**config.mk**
```make
export PLATFORM = ihp-sg13g2
export DESIGN_NAME = tone_shaper
export DESIGN_NICKNAME = d
export VERILOG_FILES = /design/src/rtl/tone_pkg.sv /design/src/rtl/half_period_cnt.sv /design/src/rtl/tone_shaper.sv
export SDC_FILE = /design/constraint.sdc
export NUM_CORES = 1
export LEC_CHECK = 0
export BUFFER_PORTS_ARGS = -buffer_cell sg13g2_buf_2
export CAP_MARGIN = 20
export CORE_AREA = 20 20 110 113
export DETAILED_ROUTE_END_ITERATION = 7
export DIE_AREA = 0 0 130 133
export HOLD_SLACK_MARGIN = 0.12
export PLACE_DENSITY = 0.78
export SETUP_SLACK_MARGIN = 0.4
export SYNTH_ARGS = -nofsm -noshare
export SYNTH_HDL_FRONTEND = slang
export SYNTH_SLANG_ARGS = --single-unit
```
**constraint.sdc**
```tcl
create_clock -name clk -period 1.8 [get_ports clk]
set_clock_uncertainty 0.2 [all_clocks]
set_input_delay 0.09 -clock clk [delete_from_list [all_inputs] [get_ports clk]]
set_output_delay 0.09 -clock clk [all_outputs]
set_load 0.01 [all_outputs]
```
**src/rtl/tone_pkg.sv**
```systemverilog
// Shared constants and state encoding for the tone shaper.
// Holds the divider width, the rest/terminal divider value and the FSM state type.
// Imported by tone_shaper and half_period_cnt.
package tone_pkg;

  localparam int TN_W = 11;
  localparam logic [TN_W-1:0] TN_REST = '1;  // preload meaning "no tone"
  localparam logic [TN_W-1:0] TN_MAX  = '1;  // half-period counter terminal value

  typedef enum logic [1:0] {
    ST_IDLE = 2'd0,
    ST_GAP  = 2'd1,
    ST_TONE = 2'd2,
    ST_REST = 2'd3
  } state_e;

endpackage

```
**src/rtl/half_period_cnt.sv**
```systemverilog
// Loadable up-counter with a terminal flag; times one half-period of the tone.
// Ports: clk/rst, clr (to 0), load (with load_val), inc (count up), term (count at all-ones).
// Priority rst > clr > load > inc; the count never wraps because inc is ignored at terminal.
module half_period_cnt import tone_pkg::*; #(
  parameter int W = tone_pkg::TN_W
) (
  input  logic         clk,
  input  logic         rst,
  input  logic         clr,
  input  logic         load,
  input  logic [W-1:0] load_val,
  input  logic         inc,
  output logic         term
);

  localparam logic [W-1:0] CNT_MAX = '1;

  logic [W-1:0] cnt_q;
  logic [W-1:0] cnt_d;

  always_comb begin
    cnt_d = cnt_q;
    if (clr) begin
      cnt_d = '0;
    end else if (load) begin
      cnt_d = load_val;
    end else if (inc && (cnt_q != CNT_MAX)) begin
      cnt_d = cnt_q + 1'b1;
    end
  end

  always_ff @(posedge clk) begin
    if (rst) cnt_q <= '0;
    else     cnt_q <= cnt_d;
  end

  assign term = (cnt_q == CNT_MAX);

endmodule

```
**src/rtl/tone_shaper.sv**
```systemverilog
// Beat-driven square-wave tone generator: silent gap after every beat, then a
// 50%-duty tone with half-period (2^TN_W - tn_q) cycles, or silence for a rest.
// Ports: clk, rst (sync, high), tn/beat/en in; spk, active, state_o out (all registered).
module tone_shaper import tone_pkg::*; #(
  parameter int TN_W       = tone_pkg::TN_W,
  parameter int GAP_CYCLES = 8000
) (
  input  logic            clk,
  input  logic            rst,
  input  logic [TN_W-1:0] tn,
  input  logic            beat,
  input  logic            en,
  output logic            spk,
  output logic            active,
  output logic [1:0]      state_o
);

  localparam int              GAP_W    = 16;
  localparam logic [GAP_W-1:0] GAP_LOAD = GAP_W'(GAP_CYCLES - 1);
  localparam logic [TN_W-1:0]  TN_ALL1  = '1;

  state_e            state_q, state_d;
  logic              spk_q, spk_d;
  logic              active_q, active_d;
  logic [TN_W-1:0]   tn_q, tn_d;
  logic [GAP_W-1:0]  gap_q, gap_d;

  logic              hp_clr, hp_load, hp_inc, hp_term;

  half_period_cnt #(.W(TN_W)) u_hp_cnt (
    .clk      (clk),
    .rst      (rst),
    .clr      (hp_clr),
    .load     (hp_load),
    .load_val (tn_q),
    .inc      (hp_inc),
    .term     (hp_term)
  );

  always_comb begin
    state_d = state_q;
    spk_d   = spk_q;
    tn_d    = tn_q;
    gap_d   = gap_q;
    hp_clr  = 1'b0;
    hp_load = 1'b0;
    hp_inc  = 1'b0;

    // Mute wins over a simultaneous beat.
    if (!en) begin
      state_d = ST_IDLE;
      spk_d   = 1'b0;
      gap_d   = '0;
      hp_clr  = 1'b1;
    end else if (beat) begin
      // A beat in any state restarts articulation; spk drops at once so no
      // partial half-period of the old note survives.
      state_d = ST_GAP;
      gap_d   = GAP_LOAD;
      spk_d   = 1'b0;
      tn_d    = tn;
      hp_clr  = 1'b1;
    end else begin
      case (state_q)
        ST_GAP: begin
          spk_d = 1'b0;
          if (gap_q == '0) begin
            if (tn_q == TN_ALL1) begin
              state_d = ST_REST;
            end else begin
              state_d = ST_TONE;
              hp_load = 1'b1;
            end
          end else begin
            gap_d = gap_q - 1'b1;
          end
        end
        ST_TONE: begin
          // Reload and toggle in the same cycle the count hits terminal, so a
          // half-period spans tn_q..all-ones inclusive.
          if (hp_term) begin
            hp_load = 1'b1;
            spk_d   = ~spk_q;
          end else begin
            hp_inc = 1'b1;
          end
        end
        ST_REST: spk_d = 1'b0;
        default: ;  // IDLE waits for a beat
      endcase
    end

    active_d = (state_d == ST_TONE);
  end

  always_ff @(posedge clk) begin
    if (rst) begin
      state_q  <= ST_IDLE;
      spk_q    <= 1'b0;
      active_q <= 1'b0;
      tn_q     <= TN_ALL1;
      gap_q    <= '0;
    end else begin
      state_q  <= state_d;
      spk_q    <= spk_d;
      active_q <= active_d;
      tn_q     <= tn_d;
      gap_q    <= gap_d;
    end
  end

  assign spk     = spk_q;
  assign active  = active_q;
  assign state_o = state_q;

endmodule

```
* Word-level counts from Yosys, hierarchy flattened
Cells that the tools add are included.
Word-level totals: flip-flop bits (word level) 42, bits of input ports 15, output and inout bits 4, word-level logic and storage cells 58
Operators by class: add/subtract/negate cells 2, eq/ne operators 9, mux-type cells 24, bitwise gates (word level) 3, reduce and logical (&&, ||, !) cells 13
Operators by type and width (number):
- 13-bit two-way mux | 3
- 11-bit == test, second input constant | 2
- 11-bit two-way mux | 2
- 16-bit logical NOT | 1
- 16-bit by 1-bit subtractor with 16-bit output, second input constant | 1
- 1-bit two-way mux | 13
- 11-bit by 1-bit adder with 11-bit output, second input constant | 1
- 11-bit != test, second input constant | 1
- 2-bit two-way mux | 4
- 2-bit AND reduction | 4
- 2-bit == test, second input constant | 3
- 2-bit nonzero test | 3
- 2-bit OR reduction | 3
- 2-bit != test, second input constant | 2
- 1-bit case mux with 2 select lines | 2
- 1-bit NOT | 3
- 3-bit OR reduction | 1
- 2-bit by 1-bit == test with 1-bit output, second input constant | 1
- 1-bit logical AND | 1

* Logic depth before layout (Yosys ltp)
Gate-level depths: netlist of the first run.
word-level depth 8, depth in mapped cells 8, mapped depth without buffers 6

* Hierarchy
A second synthesis of the first run with hierarchy kept.
Unflattened totals: cell total of the unflattened synthesis 247, area total of the unflattened synthesis 4102.3 sq um
By module, submodules not included:
- tone_shaper | instances 1, cells each 157, area each 2801.4 sq um, seq. area each 1518.7 sq um
- half_period_cnt | instances 1, cells each 90, area each 1300.9 sq um, seq. area each 538.9 sq um

* Least setup slack after synthesis of the first run
Ideal clock, no wire load.
path type reg2reg, start register state_q[0], in the netlist state_o[0], end register u_hp_cnt.cnt_q[1], setup time 119 ps, arrival 1205 ps, required time 1481 ps, setup slack 276 ps, stages on the path, launching flop included 7, buffers on the path 0, clock period less this slack 1524 ps, cells stage by stage dfrbpq_1 > nand3b_1 > nor3_2 > nand4_1 > nand2_2 > mux2_1 > a21o_1
On the way: word-level cells in the longest chain between the ends 6, elaborated cells on any way between the ends 11, those cells by class eq/ne (2); mux (7); reduce/logical (2)
RTL lines:
- start, declared | line tone_shaper.sv:22 | state_e state_q, state_d;
- start signal, assigned | line tone_shaper.sv:104 | state_q <= state_d;
- 2-bit == test | line tone_shaper.sv:64 | case (state_q)
- 1-bit two-way mux | line tone_shaper.sv:64
- 1-bit two-way mux | line tone_shaper.sv:55 | end else if (beat) begin
- 1-bit two-way mux | line tone_shaper.sv:50 | if (!en) begin
- 1-bit logical AND | line half_period_cnt.sv:27 | end else if (inc && (cnt_q != CNT_MAX)) begin
- 2-bit nonzero test (no line)
- end signal, assigned | line half_period_cnt.sv:34 | else cnt_q <= cnt_d;
- end, declared | line half_period_cnt.sv:18 | logic [W-1:0] cnt_q;
Parallel ways exist; a longest one is shown, timed or not. A chain may end at the register's enable or synchronous reset.

* Worst setup path in the final report of the first run
start register gap_q[6], end register u_hp_cnt.cnt_q[1]
On the way: word-level cells in the longest chain between the ends 6, elaborated cells on any way between the ends 7, those cells by class mux (5); reduce/logical (2)
RTL lines:
- start, declared | line tone_shaper.sv:26 | logic [GAP_W-1:0] gap_q, gap_d;
- start signal, assigned | line tone_shaper.sv:108 | gap_q <= gap_d;
- 16-bit logical NOT * | line tone_shaper.sv:67 | if (gap_q == '0) begin
- 1-bit two-way mux * | line tone_shaper.sv:67
- 1-bit case mux with 2 select lines * | line tone_shaper.sv:64
- 1-bit two-way mux * | line tone_shaper.sv:55
- 1-bit two-way mux * | line tone_shaper.sv:50
- 11-bit two-way mux / 2-bit nonzero test (equally long branches)
Every way passes the cells marked *; elsewhere a longest branch is shown, timed or not.

==> metrics.md, run 1 <==
| Metric | Value |
|---|---|
| Initial antenna violation count | `0` |
| Max-Cap Viols | `0` |
| Root Buffer | `buf_4` |
| Synth Cell Area | `0.003885 sq mm` |
| Hold WC Path Type | `flop to flop` |
| Routed Antenna Nets | `0` |
| Most frequent cell after synthesis | `dfrbpq_1` |
| Synth Register Bits | `42` |
| Layout cell share with drive strength beyond 1 | `20.94%` |
| Vias | `2129` |
| Final setup fails | `0` |
| Unique cell type count in the Yosys netlist | `32` |
| CP Data Required Time | `1.72 ns` |
| First-pass GRT wire length | `12590 microns` |
| DRC viols | `0` |
| Area grow syn2layout | `38.81%` |
| Metal4 Use GR | `0.1938%` |
| DR WL/cell | `23.31 microns` |
| Worst r2r dst | `u_hp_cnt.cnt_q[1]` |
| Gr busiest metal | `Metal2` |
| Ys flop type | `dfrbpq_1` |
| Metal2 global-route usage | `18.11%` |
| Reg-to-reg startpoint | `gap_q[6]` |
| Slowest stage delay, CP | `0.25 ns` |
| CP Class | `flop to flop` |
| Final min period | `1.587 ns` |
| Worst hold margin | `0.1367 ns` |
| Drt pass-1 iters | `4` |
| Net count, final | `374` |
| Register area share after synthesis | `52.97%` |
| Avg Cell Area, Syn | `17.74 sq um` |
| Layout Cells excl Fill | `363` |
| IO Count | `19` |
| Largest net degree at the start of global routing | `9` |
| Slew headroom | `91.67%` |
| Commonest cells post-synth | `dfrbpq_1 (42), a21oi_1 (25), nor2_1 (17)` |
| CP Max Fanout | `5` |
| Core area | `0.007804 sq mm` |
| DIE WIDTH | `130 microns` |
| TritonCTS clock tree | `done` |
| Placed cells | `281` |
| Final TNS setup | `0 ns` |
| Max Clock Freq | `630.3 MHz` |
| Clock tree buffer depth | `2` |
| Port bufs | `18` |
| Synth top area share | `52.97%` |
| Hold path start | `tn_q[3]` |
| Metal3 Use GR | `9.323%` |
| Worst setup EP type | `flop` |
| Syn. warnings | `1` |
| Clk pin slew, worst setup/hold paths | `0.05 ns` |
| Tcrit/Tclk final | `88.15%` |
| Reg2Reg Depth | `6` |
| Startpoint Class | `flop` |
| Via-to-Cell Ratio | `5.865` |
| Initial core utilization | `49.78%` |
| Area contributors post-synth | `dfrbpq_1 (53%), mux2_1 (6.5%), a21oi_1 (5.8%)` |
| P_leak | `188.4 nW` |
| CP arrival | `1.51 ns` |
| CTS buffer count | `9` |
| WL final | `8460 microns` |
| Mapped Cells | `219` |
| Final Core Density | `69.10%` |
| Chip height | `133 microns` |
| Max-fanout violation count | `0` |
| Hold path depth | `2` |
| Tap Count | `0` |
| Final GP Congestion | `0.4863` |
| PwrDens | `345.4 mW/mm^2` |
| Post-Place Cell Area | `0.004349 sq mm` |
| Finished Cell Area | `0.005392 sq mm` |
| Clock Latency Late Sink | `0.23 ns` |
| Total Routing Usage GR | `6.578%` |
| DIE AREA | `0.01729 sq mm` |
| Antenna Cells | `0` |
| Worst path slowest cell | `or4_1` |
| WHS Endpoint | `u_hp_cnt.cnt_q[3]` |
| RSZ-0062 raised after global routing | `true` |
| Total gr overflow | `0` |
| # rows | `23` |
| Vias in the first global route | `2011` |
| H-tree levels | `3` |
| Detail Placement HPWL | `4783 microns` |
| Status | `finished, final reports clean` |
| Worst-path cell chain | `or4_1 -> nor4_2 -> nand3_1 -> nand2_2 -> mux2_1 -> a21o_1` |
| Clk sinks | `42` |
| Slew Viols, Final | `0` |
| Peak VDD IR | `0.002923 V` |
| R2R Setup Slk | `0.21 ns` |
| Measured slew at the worst slew-check pin | `0.2088 ns` |
| Yosys top cell by area | `dfrbpq_1` |
| Final Hold Viols | `0` |
| 1st-iter DRT viols | `152` |
[state kept, by name (all words and copies together) (netlist names)]
name / count
active: 1
u_hp_cnt.cnt_q: 11
state_o: 2
tn_q: 11
spk: 1
gap_q: 16
[critical path: cells and delay by family (launching register included)]
kind	cells	cell delay, ns
AOI/OAI and AO/OA	1	0.10
DFF	1	0.19
muxes	1	0.19
and+or+nand+nor	4	0.79
[cells by family after synthesis]
logic type / Yosys count / share of synthesized area (%)
AOI/OAI and AO/OA: 42 / 10.46
other: 1 / 0.1868
xor gates and xnor gates: 10 / 3.737
buffers and inverters: 15 / 2.989
muxes: 14 / 6.539
and+or+nand+nor: 95 / 23.12
DFF: 42 / 52.97
[worst max path at each step]
stage                from           endpoint  slack, ns  cells past startpoint
2_1_floorplan  state_o[0]  u_hp_cnt.cnt_q[1]       0.37                      6
3_3_place_gp   state_o[0]  u_hp_cnt.cnt_q[8]       0.12                      7
3_5_place_dp   state_o[0]  u_hp_cnt.cnt_q[8]       0.05                      7
4_1_cts          gap_q[8]  u_hp_cnt.cnt_q[4]       0.33                      8
5_1_grt          gap_q[6]  u_hp_cnt.cnt_q[2]       0.13                      7
6_report         gap_q[6]  u_hp_cnt.cnt_q[1]       0.21                      6
[cell usage in the layout, fill, tap and decap left out, types with 6 or more instances in the layout]
master and n:
dfrbpq_1 28, or2_1 14, nand2_1 8, nand4_1 7, o21ai_1 9, tiehi 42, nor2_1 17, xnor2_1 6
a21oi_1 20, buf_1 43, nor4_2 6, buf_4 9, dlygate4sd3_1 21, buf_2 28, inv_1 14, mux2_1 14
dfrbpq_2 14, nor2b_1 9
[stage by stage]
| step | worst slack (ns) | power, mW |
|---|---|---|
| final | 0.2134 | 1.863 |
| after global routing | 0.1295 | 1.923 |
| after CTS | 0.3253 | 1.843 |
| after detailed placement | 0.04513 | 1.402 |
| after global placement | 0.1154 | 1.399 |
| after floorplan | 0.3661 | 1.369 |
[where the power goes]
| part | total (mW) | switching (mW) | internal (mW) |
|---|---|---|---|
| logic | 0.167 | 0.0810 | 0.0859 |
| registers | 1.28 | 0.0153 | 1.26 |
| clock network | 0.415 | 0.222 | 0.194 |
| total | 1.86 | 0.318 | 1.54 |
[cell type report]
class | instances | area [sq um]
Inverter | 8 | 43.55
Sequential cell | 42 | 2083
Fill cell | 344 | 2411
Tie cell | 42 | 304.8
Timing Repair Buffer | 95 | 970.7
Multi-Input combinational cell | 161 | 1827
Clock inverter | 6 | 32.66
Clock buffer | 9 | 130.6
[routing by layer]
layer   vias to the layer above  wire length [microns]
Metal5                        -                      0
Metal4                        0                    651
Metal3                      118                   3343
Metal2                      965                   4465
Metal1                     1046                      -
[what timing repair did]
action,CTS,global route
pin swaps,20,18
setup buffers,28,17
endpoints found under the hold margin,24,1
resized for setup,19,22
hold buffers,21,1
endpoints found under the setup margin,22,29
(Power assumes the default switching activity.)
==> run 2, diff against run 1 <==
--- a/config.mk
+++ b/config.mk
@@ -12,6 +12,7 @@
 export DIE_AREA = 0 0 130 133
 export HOLD_SLACK_MARGIN = 0.12
 export PLACE_DENSITY = 0.78
+export REMOVE_ABC_BUFFERS = 1
 export SETUP_SLACK_MARGIN = 0.4
 export SYNTH_ARGS = -nofsm -noshare
 export SYNTH_HDL_FRONTEND = slang
==> metrics.md, run 2 (synthesis gave the netlist of run 1 again) <==
| Metric | Value |
|---|---|
| P_sw | `0.3067 mW (was 0.3179 mW)` |
| Initial antenna violation count | `0 (unchanged)` |
| Max-fanout violation count | `0 (unchanged)` |
| PnR Total Power | `1.862 mW (was 1.863 mW)` |
| Register area | `0.002083 sq mm (unchanged)` |
| Worst setup EP type | `flop (unchanged)` |
| WL final | `7542 microns (was 8460 microns)` |
| Vias in the first global route | `1951 (was 2011)` |
| CP Max Fanout | `5 (unchanged)` |
| Chip height | `133 microns (unchanged)` |
| Layout cell share with drive strength beyond 1 | `20.77% (was 20.94%)` |
| CP arrival | `1.39 ns (was 1.51 ns)` |
| DIE AREA | `0.01729 sq mm (unchanged)` |
| Total Routing Usage GR | `5.806% (was 6.578%)` |
| Reg with most FFs | `gap_q (unchanged)` |
| Max-Cap Viols | `0 (unchanged)` |
| Clock power share | `22.0% (was 22.3%)` |
| Net count, final | `377 (was 374)` |
| H-tree levels | `3 (unchanged)` |
| Metal3 Use GR | `8.881% (was 9.323%)` |
| Final GP Congestion | `0.5101 (was 0.4863)` |
| Hold WC Path Type | `flop to flop (unchanged)` |
| Slew Viols, Final | `0 (unchanged)` |
| Antenna Cells | `0 (unchanged)` |
| Measured slew at the worst slew-check pin | `0.2702 ns (was 0.2088 ns)` |
| Area grow syn2layout | `40.73% (was 38.81%)` |
| Combinational power share | `9.3% (was 9.0%)` |
| Tcrit/Tclk final | `82.53% (was 88.15%)` |
| DR WL/cell | `20.61 microns (was 23.31 microns)` |
| DRC viols | `0 (unchanged)` |
| Final setup fails | `0 (unchanged)` |
| Tap Count | `0 (unchanged)` |
| Clock Latency Late Sink | `0.23 ns (about the same)` |
| Hold path depth | `2 (unchanged)` |
| Vias | `1996 (was 2129)` |
| Sw frac | `16.47% (was 17.07%)` |
| Gr busiest metal | `Metal2 (unchanged)` |
| Post-Place Cell Area | `0.004360 sq mm (was 0.004349 sq mm)` |
| Clk sinks | `42 (unchanged)` |
| Total gr overflow | `0 (unchanged)` |
| IO Count | `19 (unchanged)` |
| Initial core utilization | `49.78% (unchanged)` |
| Final min period | `1.486 ns (was 1.587 ns)` |
| P_leak | `188.0 nW (was 188.4 nW)` |
| Routed Antenna Nets | `0 (unchanged)` |
| CP Class | `flop to flop (unchanged)` |
| Reg power frac | `68.8% (was 68.7%)` |
| Largest net degree at the start of global routing | `9 (unchanged)` |
| Metal2 global-route usage | `15.03% (was 18.11%)` |
| 1st-iter DRT viols | `174 (was 152)` |
| Metal4 Use GR | `0.2215% (was 0.1938%)` |
| Slew headroom | `89.22% (was 91.67%)` |
| RSZ-0062 raised after global routing | `true (unchanged)` |
| # rows | `23 (unchanged)` |
| # fillers | `335 (was 344)` |
| TritonCTS clock tree | `done (unchanged)` |
| Clk pin slew, worst setup/hold paths | `0.05 ns (about the same)` |
| Highest-count cells in the layout ignoring fill and taps | `tiehi (42), buf_1 (41), dfrbpq_1 (28), dlygate4sd3_1 (27), buf_2 (26) (was buf_1 (43), tiehi (42), dfrbpq_1 (28), buf_2 (28), dlygate4sd3_1 (21))` |
| Finished Cell Area | `0.005467 sq mm (was 0.005392 sq mm)` |
| CTS buffer count | `9 (unchanged)` |
| Core area | `0.007804 sq mm (unchanged)` |
| Root Buffer | `buf_4 (unchanged)` |
| CP Data Required Time | `1.71 ns (was 1.72 ns)` |
| Biggest registers after layout | `gap_q (16), tn_q (11), u_hp_cnt.cnt_q (11) (unchanged)` |
| Max Clock Freq | `673.1 MHz (was 630.3 MHz)` |
| Final Core Density | `70.05% (was 69.10%)` |
| Status | `finished, final reports clean (unchanged)` |
| First-pass GRT wire length | `11320 microns (was 12590 microns)` |
| Via-to-Cell Ratio | `5.454 (was 5.865)` |
| Final Hold Viols | `0 (unchanged)` |
| Drt pass-1 iters | `4 (unchanged)` |
| Final TNS setup | `0 ns (unchanged)` |
| Startpoint Class | `flop (unchanged)` |
| DIE WIDTH | `130 microns (unchanged)` |
| Max reg flops | `16 (unchanged)` |
| Int Pwr | `1.555 mW (was 1.544 mW)` |
| Detail Placement HPWL | `4474 microns (was 4783 microns)` |
| Port bufs | `18 (unchanged)` |
| Multi-input gate area | `0.001813 sq mm (was 0.001827 sq mm)` |
| Reg2Reg Depth | `7 (was 6)` |
| Clock tree buffer depth | `2 (unchanged)` |
| PwrDens | `340.6 mW/mm^2 (was 345.4 mW/mm^2)` |
| Commonest non-fill, non-tap cell in the layout | `tiehi (was buf_1)` |
| Peak VDD IR | `0.004924 V (was 0.002923 V)` |
run 2: cell types whose count changed in the layout (fill, tap and decap cells not counted), moves of 2 or more:
| cell | previous run | this run |
|---|---|---|
| buf_2 | 28 | 26 |
| nand2_2 | 3 | 5 |
| buf_1 | 43 | 41 |
| nand2_1 | 8 | 6 |
| nor4_1 | 0 | 2 |
| dlygate4sd3_1 | 21 | 27 |
| nand2b_1 | 0 | 2 |
| nor4_2 | 6 | 4 |
| nand2b_2 | 3 | 1 |
run 2: per-stage QoR:
| stage | hold WS, ns | setup slack [ns] | std cells |
|---|---|---|---|
| global route | 0.1301 | 0.2439 | 366 |
| floorplan | -0.01546 | 0.01656 | 253 |
| finish | 0.1122 | 0.3144 | 366 |
| global placement | 0.06616 | 0.1938 | 283 |
| detailed placement | 0.07340 | 0.1554 | 283 |
| CTS | 0.1219 | 0.3694 | 350 |
run 2: worst paths after layout:
kind,to,slack (ns),from
max,gap_q[8],0.31,gap_q[2]
min,state_o[1],0.11,state_o[1]
max reg2reg,gap_q[8],0.31,gap_q[2]
min reg2reg,state_o[1],0.11,state_o[1]
run 2: area by class of cell:
type	instances	share of cell area [%]
Clock buffer	9	2.390
Tie cell	42	5.576
Timing Repair Buffer	98	19.38
Clock inverter	6	0.5974
Sequential cell	42	38.10
Inverter	8	0.7965
Multi-Input combinational cell	161	33.16
run 2: power by group through the flow:
stage                     Sequential [mW]  Combinational (mW)  Clock, mW
after floorplan                      1.29              0.0770          0
after global placement               1.29               0.107          0
after detailed placement             1.29               0.108          0
after CTS                            1.28               0.154      0.417
after global routing                 1.28               0.188      0.452
final                                1.28               0.173      0.409
run 2: repair_timing:
action | in CTS | in global routing
hold buffers | 28 | 0
gates cloned | 0 | 0
resized for setup | 19 | 29
setup endpoints to repair | 21 | 28
endpoints found under the hold margin | 29 | 0
setup buffers | 24 | 16
pin swaps | 15 | 23
run 2: metal layers:
layer   up-vias  wire (microns)
Metal5        -               0
Metal4        2             406
Metal3       77            3145
Metal2      866            3989
Metal1     1051               -
run 2: critical path, stage by stage, from the launching register on:
cell,delay [ns]
dfrbpq_2,0.19
or3_1,0.20
buf_1,0.09
or3_1,0.16
a21o_2,0.17
nor4_1,0.14
xnor2_1,0.13
a21oi_1,0.08
